--- src/rtl/multicycle_ctrl_if.sv ---
// Control/datapath handshake bundle for the multicycle controller.
//   run, opcode, zero, mem_ready      : datapath/environment -> controller
//   pc_we, ir_we, reg_we, mem_re,
//   mem_we, regdst, alu_src, mem2reg,
//   pc_src[1:0]                       : controller -> datapath
// master = controller side, slave = datapath side.
interface multicycle_ctrl_if;
    logic       run;
    logic [5:0] opcode;
    logic       zero;
    logic       mem_ready;
    logic       pc_we;
    logic       ir_we;
    logic       reg_we;
    logic       mem_re;
    logic       mem_we;
    logic       regdst;
    logic       alu_src;
    logic       mem2reg;
    logic [1:0] pc_src;

    modport master (
        input  run, opcode, zero, mem_ready,
        output pc_we, ir_we, reg_we, mem_re, mem_we, regdst, alu_src, mem2reg, pc_src
    );

    modport slave (
        output run, opcode, zero, mem_ready,
        input  pc_we, ir_we, reg_we, mem_re, mem_we, regdst, alu_src, mem2reg, pc_src
    );
endinterface

--- src/rtl/multicycle_ctrl.sv ---
// Multicycle MIPS-subset control FSM.
//   clk, rst_n : clock, asynchronous active-low reset
//   bus        : multicycle_ctrl_if.master (fetch enable, opcode, ALU zero,
//                memory ready in; datapath enables and mux selects out)
//   state      : current FSM state (FETCH=0 .. HALT=5)
//   fault      : 0 none, 1 illegal opcode/state, 2 memory timeout (sticky)
//   retired    : wrapping count of completed instructions
// Datapath outputs are combinational from the state, latched instruction
// class, zero and mem_ready; only DECODE looks at the live opcode.
module multicycle_ctrl #(
    parameter int unsigned MEM_TIMEOUT = 16,
    parameter int unsigned RET_W       = 16
) (
    input  logic                 clk,
    input  logic                 rst_n,
    multicycle_ctrl_if.master    bus,
    output logic [2:0]           state,
    output logic [1:0]           fault,
    output logic [RET_W-1:0]     retired
);

    localparam int unsigned CNT_W = (MEM_TIMEOUT > 1) ? $clog2(MEM_TIMEOUT) : 1;

    localparam logic [5:0] OP_R    = 6'b000000;
    localparam logic [5:0] OP_ADDI = 6'b001000;
    localparam logic [5:0] OP_LW   = 6'b100011;
    localparam logic [5:0] OP_SW   = 6'b101011;
    localparam logic [5:0] OP_BEQ  = 6'b000100;
    localparam logic [5:0] OP_J    = 6'b000010;

    localparam logic [1:0] FAULT_NONE = 2'd0;
    localparam logic [1:0] FAULT_ILL  = 2'd1;
    localparam logic [1:0] FAULT_MEM  = 2'd2;

    typedef enum logic [2:0] {
        S_FETCH  = 3'd0,
        S_DECODE = 3'd1,
        S_EXEC   = 3'd2,
        S_MEM    = 3'd3,
        S_WB     = 3'd4,
        S_HALT   = 3'd5
    } state_t;

    typedef enum logic [2:0] {
        C_R, C_ADDI, C_LW, C_SW, C_BEQ, C_J, C_ILL
    } iclass_t;

    state_t               state_q, state_d;
    iclass_t              class_q, class_d, dec_class;
    logic [1:0]           fault_q, fault_d;
    logic [CNT_W-1:0]     wait_q, wait_d;
    logic [RET_W-1:0]     retired_q;
    logic                 ret_inc;

    logic                 pc_we_c, ir_we_c, reg_we_c, mem_re_c, mem_we_c;
    logic                 regdst_c, alu_src_c, mem2reg_c;
    logic [1:0]           pc_src_c;

    // Opcode to instruction class
    always_comb begin
        case (bus.opcode)
            OP_R:    dec_class = C_R;
            OP_ADDI: dec_class = C_ADDI;
            OP_LW:   dec_class = C_LW;
            OP_SW:   dec_class = C_SW;
            OP_BEQ:  dec_class = C_BEQ;
            OP_J:    dec_class = C_J;
            default: dec_class = C_ILL;
        endcase
    end

    // Next state, bookkeeping and datapath controls
    always_comb begin
        state_d   = state_q;
        class_d   = class_q;
        fault_d   = fault_q;
        wait_d    = wait_q;
        ret_inc   = 1'b0;
        pc_we_c   = 1'b0;
        ir_we_c   = 1'b0;
        reg_we_c  = 1'b0;
        mem_re_c  = 1'b0;
        mem_we_c  = 1'b0;
        regdst_c  = 1'b0;
        alu_src_c = 1'b0;
        mem2reg_c = 1'b0;
        pc_src_c  = 2'd0;

        case (state_q)
            S_FETCH: begin
                if (bus.run) begin
                    ir_we_c = 1'b1;
                    state_d = S_DECODE;
                end
            end
            S_DECODE: begin
                class_d = dec_class;
                case (dec_class)
                    C_J: begin
                        pc_we_c  = 1'b1;
                        pc_src_c = 2'd2;
                        ret_inc  = 1'b1;
                        state_d  = S_FETCH;
                    end
                    C_ILL: begin
                        state_d = S_HALT;
                        fault_d = FAULT_ILL;
                    end
                    default: state_d = S_EXEC;
                endcase
            end
            S_EXEC: begin
                alu_src_c = (class_q == C_ADDI) || (class_q == C_LW) || (class_q == C_SW);
                case (class_q)
                    C_R, C_ADDI: state_d = S_WB;
                    C_LW, C_SW: begin
                        wait_d  = '0;
                        state_d = S_MEM;
                    end
                    C_BEQ: begin
                        pc_we_c  = 1'b1;
                        pc_src_c = {1'b0, bus.zero};
                        ret_inc  = 1'b1;
                        state_d  = S_FETCH;
                    end
                    default: begin
                        state_d = S_HALT;
                        fault_d = FAULT_ILL;
                    end
                endcase
            end
            S_MEM: begin
                mem_re_c = (class_q == C_LW);
                mem_we_c = (class_q == C_SW);
                if (bus.mem_ready) begin
                    if (class_q == C_SW) begin
                        pc_we_c = 1'b1;
                        ret_inc = 1'b1;
                        state_d = S_FETCH;
                    end else begin
                        state_d = S_WB;
                    end
                end else if (wait_q == CNT_W'(MEM_TIMEOUT - 1)) begin
                    // Last permitted wait cycle without ready: give up.
                    state_d = S_HALT;
                    fault_d = FAULT_MEM;
                end else begin
                    wait_d = wait_q + CNT_W'(1);
                end
            end
            S_WB: begin
                reg_we_c  = 1'b1;
                pc_we_c   = 1'b1;
                regdst_c  = (class_q == C_R);
                mem2reg_c = (class_q != C_LW);
                ret_inc   = 1'b1;
                state_d   = S_FETCH;
            end
            S_HALT: state_d = S_HALT;
            default: begin
                state_d = S_HALT;
                fault_d = FAULT_ILL;
            end
        endcase

        // Enables must drop the moment reset asserts, not at the next edge.
        if (!rst_n) begin
            pc_we_c  = 1'b0;
            ir_we_c  = 1'b0;
            reg_we_c = 1'b0;
            mem_re_c = 1'b0;
            mem_we_c = 1'b0;
        end
    end

    // State and bookkeeping registers
    always_ff @(posedge clk or negedge rst_n) begin
        if (!rst_n) begin
            state_q   <= S_FETCH;
            class_q   <= C_R;
            fault_q   <= FAULT_NONE;
            wait_q    <= '0;
            retired_q <= '0;
        end else begin
            state_q <= state_d;
            class_q <= class_d;
            fault_q <= fault_d;
            wait_q  <= wait_d;
            if (ret_inc) begin
                retired_q <= retired_q + RET_W'(1);
            end
        end
    end

    assign bus.pc_we   = pc_we_c;
    assign bus.ir_we   = ir_we_c;
    assign bus.reg_we  = reg_we_c;
    assign bus.mem_re  = mem_re_c;
    assign bus.mem_we  = mem_we_c;
    assign bus.regdst  = regdst_c;
    assign bus.alu_src = alu_src_c;
    assign bus.mem2reg = mem2reg_c;
    assign bus.pc_src  = pc_src_c;

    assign state   = state_q;
    assign fault   = fault_q;
    assign retired = retired_q;

endmodule

--- src/flat_wrapper.sv ---
// flat-port wrapper written by rule: the top's interface ports become plain ports
module multicycle_ctrl_flat 
#(
    parameter int unsigned MEM_TIMEOUT = 16,
    parameter int unsigned RET_W       = 16
)
  (clk, rst_n, state, fault, retired, bus_run, bus_opcode, bus_zero, bus_mem_ready, bus_pc_we, bus_ir_we, bus_reg_we, bus_mem_re, bus_mem_we, bus_regdst, bus_alu_src, bus_mem2reg, bus_pc_src);
  multicycle_ctrl_if bus_i ();
  input  logic clk;
  input  logic rst_n;
  output logic [2:0] state;
  output logic [1:0] fault;
  output logic [RET_W-1:0] retired;
  input wire logic [$bits(bus_i.run)-1:0] bus_run;
  input wire logic [$bits(bus_i.opcode)-1:0] bus_opcode;
  input wire logic [$bits(bus_i.zero)-1:0] bus_zero;
  input wire logic [$bits(bus_i.mem_ready)-1:0] bus_mem_ready;
  output wire logic [$bits(bus_i.pc_we)-1:0] bus_pc_we;
  output wire logic [$bits(bus_i.ir_we)-1:0] bus_ir_we;
  output wire logic [$bits(bus_i.reg_we)-1:0] bus_reg_we;
  output wire logic [$bits(bus_i.mem_re)-1:0] bus_mem_re;
  output wire logic [$bits(bus_i.mem_we)-1:0] bus_mem_we;
  output wire logic [$bits(bus_i.regdst)-1:0] bus_regdst;
  output wire logic [$bits(bus_i.alu_src)-1:0] bus_alu_src;
  output wire logic [$bits(bus_i.mem2reg)-1:0] bus_mem2reg;
  output wire logic [$bits(bus_i.pc_src)-1:0] bus_pc_src;
  assign bus_i.run = bus_run;
  assign bus_i.opcode = bus_opcode;
  assign bus_i.zero = bus_zero;
  assign bus_i.mem_ready = bus_mem_ready;
  assign bus_pc_we = bus_i.pc_we;
  assign bus_ir_we = bus_i.ir_we;
  assign bus_reg_we = bus_i.reg_we;
  assign bus_mem_re = bus_i.mem_re;
  assign bus_mem_we = bus_i.mem_we;
  assign bus_regdst = bus_i.regdst;
  assign bus_alu_src = bus_i.alu_src;
  assign bus_mem2reg = bus_i.mem2reg;
  assign bus_pc_src = bus_i.pc_src;
  multicycle_ctrl #(.MEM_TIMEOUT(MEM_TIMEOUT), .RET_W(RET_W)) u_core (.clk(clk), .rst_n(rst_n), .bus(bus_i), .state(state), .fault(fault), .retired(retired));
endmodule
--- config.mk ---
export PLATFORM = asap7
export DESIGN_NAME = multicycle_ctrl_flat
export DESIGN_NICKNAME = d
export VERILOG_FILES = /design/src/rtl/multicycle_ctrl_if.sv /design/src/rtl/multicycle_ctrl.sv /design/src/flat_wrapper.sv
export SDC_FILE = /design/constraint.sdc
export NUM_CORES = 1
export LEC_CHECK = 0
export ABC_CLOCK_PERIOD_IN_PS = 290
export BUFFER_PORTS_ARGS = -buffer_cell BUFx2_ASAP7_75t_R
export CAP_MARGIN = 20
export CORE_UTILIZATION = 35
export CORNER = BC
export CTS_CLUSTER_DIAMETER = 50
export DETAILED_ROUTE_END_ITERATION = 10
export PLACE_DENSITY_LB_ADDON = 0.25
export SYNTH_ARGS = -nofsm -noshare
export SYNTH_HDL_FRONTEND = slang
export SYNTH_SLANG_ARGS = --single-unit
--- constraint.sdc ---
# times in ps, capacitances in fF
create_clock -name clk -period 290 [get_ports clk]
set_clock_uncertainty 5 [all_clocks]
set_input_delay 29 -clock clk [delete_from_list [all_inputs] [get_ports clk]]
set_output_delay 29 -clock clk [all_outputs]
set_load 5 [all_outputs]
==> impl_results.html <==
<table>
<tr><th>Metric</th><th>Value</th></tr>
<tr><th colspan="2">Clocking</th></tr>
<tr><td>Source-to-sink clock delay at the later pin of the worst-skew pair</td><td>approximately 39 ps</td></tr>
<tr><td>PostCTS Resize Cnt</td><td>0</td></tr>
<tr><td>Number of hold buffers added after CTS</td><td>1</td></tr>
<tr><td>Clock input transition at the sequential cells of the worst setup and hold paths</td><td>roughly 37 ps</td></tr>
<tr><td>Maximum level of the CTS H-tree</td><td>1</td></tr>
<tr><td>Post-CTS setup buffer count</td><td>0</td></tr>
<tr><td>Clock root cell</td><td>BUFx2_ASAP7_75t_R</td></tr>
<tr><td>Clock tree from TritonCTS</td><td>done</td></tr>
<tr><td>Number of buffers between clock root and the deepest sink</td><td>2</td></tr>
<tr><td>Total CTS buffers</td><td>3</td></tr>
<tr><td>TritonCTS Sinks</td><td>28</td></tr>
<tr><th colspan="2">Run status</th></tr>
<tr><td>Result of the run</td><td>finished, final reports clean</td></tr>
<tr><th colspan="2">Timing</th></tr>
<tr><td>Actual transition at the worst max-transition pin</td><td>109 ps</td></tr>
<tr><td>Setup Viol. Count Final</td><td>0</td></tr>
<tr><td>Final critical-path share of the clock period</td><td>0.934</td></tr>
<tr><td>Time the final worst path needs with I/O delays and setup</td><td>271 ps</td></tr>
<tr><td>Relative slew slack</td><td>0.660</td></tr>
<tr><td>Final setup TNS</td><td>0 ps</td></tr>
<tr><td>Slew Viols, Final</td><td>0</td></tr>
<tr><td>Number of failing hold endpoints at the final stage</td><td>0</td></tr>
<tr><td>Highest achievable clock rate</td><td>around 3700 MHz</td></tr>
<tr><td>Setup repair after global routing missed its margin</td><td>no</td></tr>
<tr><th colspan="2">Flow run</th></tr>
<tr><td>Number of maximum-capacitance violations</td><td>0</td></tr>
<tr><th colspan="2">Synthesis</th></tr>
<tr><td>Distinct cells, synth</td><td>37</td></tr>
<tr><td>Synth Area per Inst</td><td>0.138 µm²</td></tr>
<tr><td>Number of instances in the synthesized netlist</td><td>around 180</td></tr>
<tr><td>Total of warnings raised by yosys</td><td>1</td></tr>
<tr><td>Post-synthesis sequential element count</td><td>28</td></tr>
<tr><td>Netlist area before placement</td><td>between 20 and 30 µm²</td></tr>
<tr><td>Sequential-to-total area share from yosys stat</td><td>0.420</td></tr>
<tr><th colspan="2">Global route</th></tr>
<tr><td>Wire length of the first global-routing pass</td><td>slightly below 800 µm</td></tr>
<tr><td>Global-route usage over all layers</td><td>0.0531</td></tr>
<tr><td>Vias in the first global route</td><td>1714</td></tr>
<tr><td>Largest net degree at the start of global routing</td><td>34</td></tr>
<tr><td>Congestion Overflow GR</td><td>0</td></tr>
<tr><th colspan="2">Detailed routing</th></tr>
<tr><td>M2 layer wirelength in the final routing</td><td>between 150 and 200 µm</td></tr>
<tr><td>Average wire per standard cell</td><td>1.53 µm</td></tr>
<tr><td>Total Routed Length</td><td>around 480 µm</td></tr>
<tr><td>Count of unresolved DRC violations after routing</td><td>0</td></tr>
<tr><td>Detail-routed via count per cell</td><td>5.88</td></tr>
<tr><td>First DRT Iteration DRCs</td><td>24</td></tr>
<tr><td>Via total after detailed routing</td><td>between 1500 and 2000</td></tr>
<tr><td>First-pass detailed-route iteration total</td><td>2</td></tr>
<tr><td>M3 wire length</td><td>approximately 230 µm</td></tr>
<tr><td>Detailed-routed wire length on M4</td><td>approximately 45 µm</td></tr>
<tr><td>Post-detailed-route count of antenna-violating nets</td><td>0</td></tr>
<tr><th colspan="2">Placed design</th></tr>
<tr><td>Weighted congestion reported at the end of routability-driven placement</td><td>approximately 0.53</td></tr>
<tr><td>DP Wirelength</td><td>roughly 380 µm</td></tr>
<tr><td>Count of buffers from port buffering</td><td>between 40 and 50</td></tr>
<tr><th colspan="2">Final layout</th></tr>
<tr><td>Layout cell share with drive strength beyond 1</td><td>0.365</td></tr>
<tr><td>Number of nets in the layout</td><td>approximately 260</td></tr>
<tr><td>Area growth syn-to-layout</td><td>22.7%</td></tr>
<tr><td>Count of inserted antenna diode cells</td><td>0</td></tr>
<tr><th colspan="2">Setup path</th></tr>
<tr><td>Largest stage delay on the critical path</td><td>a little over 70 ps</td></tr>
<tr><td>Kind of critical path</td><td>register to primary output</td></tr>
<tr><td>Sequence of cells on the critical path</td><td>NAND2x1, OR2x4, OA211x2, AND2x2, NOR2x1, BUFx2</td></tr>
<tr><td>Crit path launch type</td><td>register</td></tr>
<tr><td>Required time at the worst-slack endpoint</td><td>around 260 ps</td></tr>
<tr><td>Number of cell instances on the worst register-to-register path</td><td>6</td></tr>
<tr><td>Count of cell instances traversed by the critical path</td><td>6</td></tr>
<tr><td>Worst setup EP type</td><td>primary output</td></tr>
<tr><td>Cell family contributing the most delay on the critical path</td><td>simple AND/OR/NAND/NOR gates</td></tr>
<tr><td>Data arrival time of the critical path</td><td>approximately 240 ps</td></tr>
<tr><td>CP Buf/Inv Count</td><td>1</td></tr>
<tr><td>Worst-path fanout max</td><td>8</td></tr>
<tr><td>Worst-path cell with the longest stage delay</td><td>DFFASRHQNx1_ASAP7_75t_R</td></tr>
<tr><th colspan="2">Floorplanning</th></tr>
<tr><td>Initial core utilization</td><td>0.359</td></tr>
<tr><td>I/O Pins</td><td>42</td></tr>
<tr><td>Core Footprint</td><td>70.5 µm²</td></tr>
<tr><td>Num rows</td><td>31</td></tr>
<tr><td>Die area</td><td>approximately 110 µm²</td></tr>
<tr><td>Vertical die dimension</td><td>between 10 and 15 µm</td></tr>
<tr><td>Die Width</td><td>around 11 µm</td></tr>
<tr><th colspan="2">Power and ir drop</th></tr>
<tr><td>Worst IR drop on VDD</td><td>4.59 mV</td></tr>
<tr><td>Final Power</td><td>roughly 0.0008 W</td></tr>
<tr><td>Leakage Power</td><td>~17 nW</td></tr>
<tr><td>Pwr/cell area</td><td>between 20000 and 30000 nW/µm²</td></tr>
<tr><th colspan="2">Hold path</th></tr>
<tr><td>Hold WC Path Type</td><td>primary input to async pin</td></tr>
</table>
-- Yosys cell counts --
cell                     count  area (µm²)
AND2x2_ASAP7_75t_R           4       0.350
AND3x1_ASAP7_75t_R           8       0.700
AND4x1_ASAP7_75t_R           3       0.306
AND5x1_ASAP7_75t_R           1       0.117
AO21x1_ASAP7_75t_R           6       0.525
AO21x2_ASAP7_75t_R           2       0.204
AO32x1_ASAP7_75t_R           1       0.117
AOI211x1_ASAP7_75t_R         1       0.175
AOI21x1_ASAP7_75t_R          5       0.583
AOI22x1_ASAP7_75t_R          1       0.146
BUFx2_ASAP7_75t_R            5       0.365
BUFx3_ASAP7_75t_R            1      0.0875
BUFx4f_ASAP7_75t_R           2       0.233
DFFASRHQNx1_ASAP7_75t_R     28        10.6
INVx1_ASAP7_75t_R           30        1.31
INVx2_ASAP7_75t_R            2       0.117
INVx4_ASAP7_75t_R            1      0.0875
MAJx2_ASAP7_75t_R            1       0.131
NAND2x1_ASAP7_75t_R          4       0.350
NAND2x2_ASAP7_75t_R          1       0.146
NAND3x1_ASAP7_75t_R          1       0.160
NOR2x1_ASAP7_75t_R           5       0.437
OA211x2_ASAP7_75t_R          4       0.467
OA21x2_ASAP7_75t_R           8       0.816
OA33x2_ASAP7_75t_R           1       0.146
OAI21x1_ASAP7_75t_R          3       0.350
OAI22x1_ASAP7_75t_R          1       0.146
OR2x2_ASAP7_75t_R            7       0.612
OR2x4_ASAP7_75t_R            1       0.117
OR3x1_ASAP7_75t_R           14        1.22
OR3x2_ASAP7_75t_R            1       0.102
OR4x1_ASAP7_75t_R            7       0.714
OR4x2_ASAP7_75t_R            1       0.117
OR5x1_ASAP7_75t_R            6       0.700
TIEHIx1_ASAP7_75t_R          1      0.0437
XNOR2x1_ASAP7_75t_R          5       0.875
XNOR2x2_ASAP7_75t_R         10        1.60
-- logic make-up (layout without fill, tap and decap cells) --
family / after synthesis / after routing / share of synthesized area
AO/OA/AOI/OAI: 33 / 33 / 0.145
XOR/XNOR: 15 / 15 / 0.0980
adder cells (fa/ha/maj): 1 / 1 / 0.00519
buffers and inverters: 41 / 80 / 0.0870
flip-flops: 28 / 28 / 0.420
other: 1 / 28 / 0.00173
AND/OR/NAND/NOR: 64 / 64 / 0.243
-- power breakdown --
group	total, W	internal (W)	switching [W]
registers	0.000301	0.000226	0.0000746
logic	0.000440	0.000198	0.000242
clock network	0.0000633	0.0000165	0.0000468
-- per-stage QoR --
stage	setup WS, ps	instance area [µm²]	hold WS (ps)	util	instances
after floorplan	71.8	26.5	7.10	-	210
after global placement	57.8	30.7	33.3	0.435	306
after detailed placement	56.4	30.7	33.6	0.435	306
after CTS	19.3	31.0	4.84	0.440	311
after global routing	13.1	31.0	4.77	0.440	311
final	19.2	31.0	4.16	0.440	311
-- routing by layer --
layer | vias to the layer above | track usage | share of wire
M7 | - | 0 | 0
M3 | 94 | 0.106 | 0.48
M2 | 1004 | 0.118 | 0.40
M6 | 0 | 0 | 0
M5 | 0 | 0.0111 | 0.023
M1 | 715 | - | -
M4 | 15 | 0.0239 | 0.095
-- state kept, by name (all words and copies together) (netlist names) --
name	flops
u_core.class_q	3
u_core.retired	16
u_core.fault	2
u_core.wait_q	4
u_core.state	3
-- worst paths after layout --
check | start | endpoint | slack [ps]
min in group clk | bus_mem_ready | u_core.wait_q[3] | 7
max in group asynchronous | rst_n | u_core.retired[4] | 247
max reg2reg | u_core.state[1] | u_core.retired[9] | 48
min | rst_n | u_core.retired[15] | 4
max | u_core.state[1] | bus_pc_we | 19
min reg2reg | u_core.fault[1] | u_core.fault[1] | 34
-- cell type report --
| cell class | instances | area [µm²] |
|---|---|---|
| fillers | 394 | 39.5 |
| multi-input cells | 113 | 12.4 |
| flip-flops and latches | 28 | 10.6 |
| repair buffers | 43 | 3.15 |
| well taps | 62 | 1.81 |
| inverters | 33 | 1.52 |
| tie cells | 28 | 1.22 |
| clock buffers | 3 | 0.219 |
| clock inverters | 1 | 0.0729 |
-- cells in the final DEF, fill, tap and decap left out, types with 2 or more instances in the layout --
master	count
OR3x1_ASAP7_75t_R	14
OR4x1_ASAP7_75t_R	7
NOR2x1_ASAP7_75t_R	5
AND4x1_ASAP7_75t_R	3
INVx1_ASAP7_75t_R	30
NAND2x1_ASAP7_75t_R	4
OA21x2_ASAP7_75t_R	8
AO21x1_ASAP7_75t_R	6
DFFASRHQNx1_ASAP7_75t_R	28
BUFx2_ASAP7_75t_R	45
AND2x2_ASAP7_75t_R	4
INVx2_ASAP7_75t_R	2
AOI21x1_ASAP7_75t_R	5
AO21x2_ASAP7_75t_R	2
XNOR2x1_ASAP7_75t_R	5
XNOR2x2_ASAP7_75t_R	10
TIEHIx1_ASAP7_75t_R	28
OR2x2_ASAP7_75t_R	7
OAI21x1_ASAP7_75t_R	3
OA211x2_ASAP7_75t_R	4
AND3x1_ASAP7_75t_R	8
OR5x1_ASAP7_75t_R	6
(Power assumes the default switching activity.)
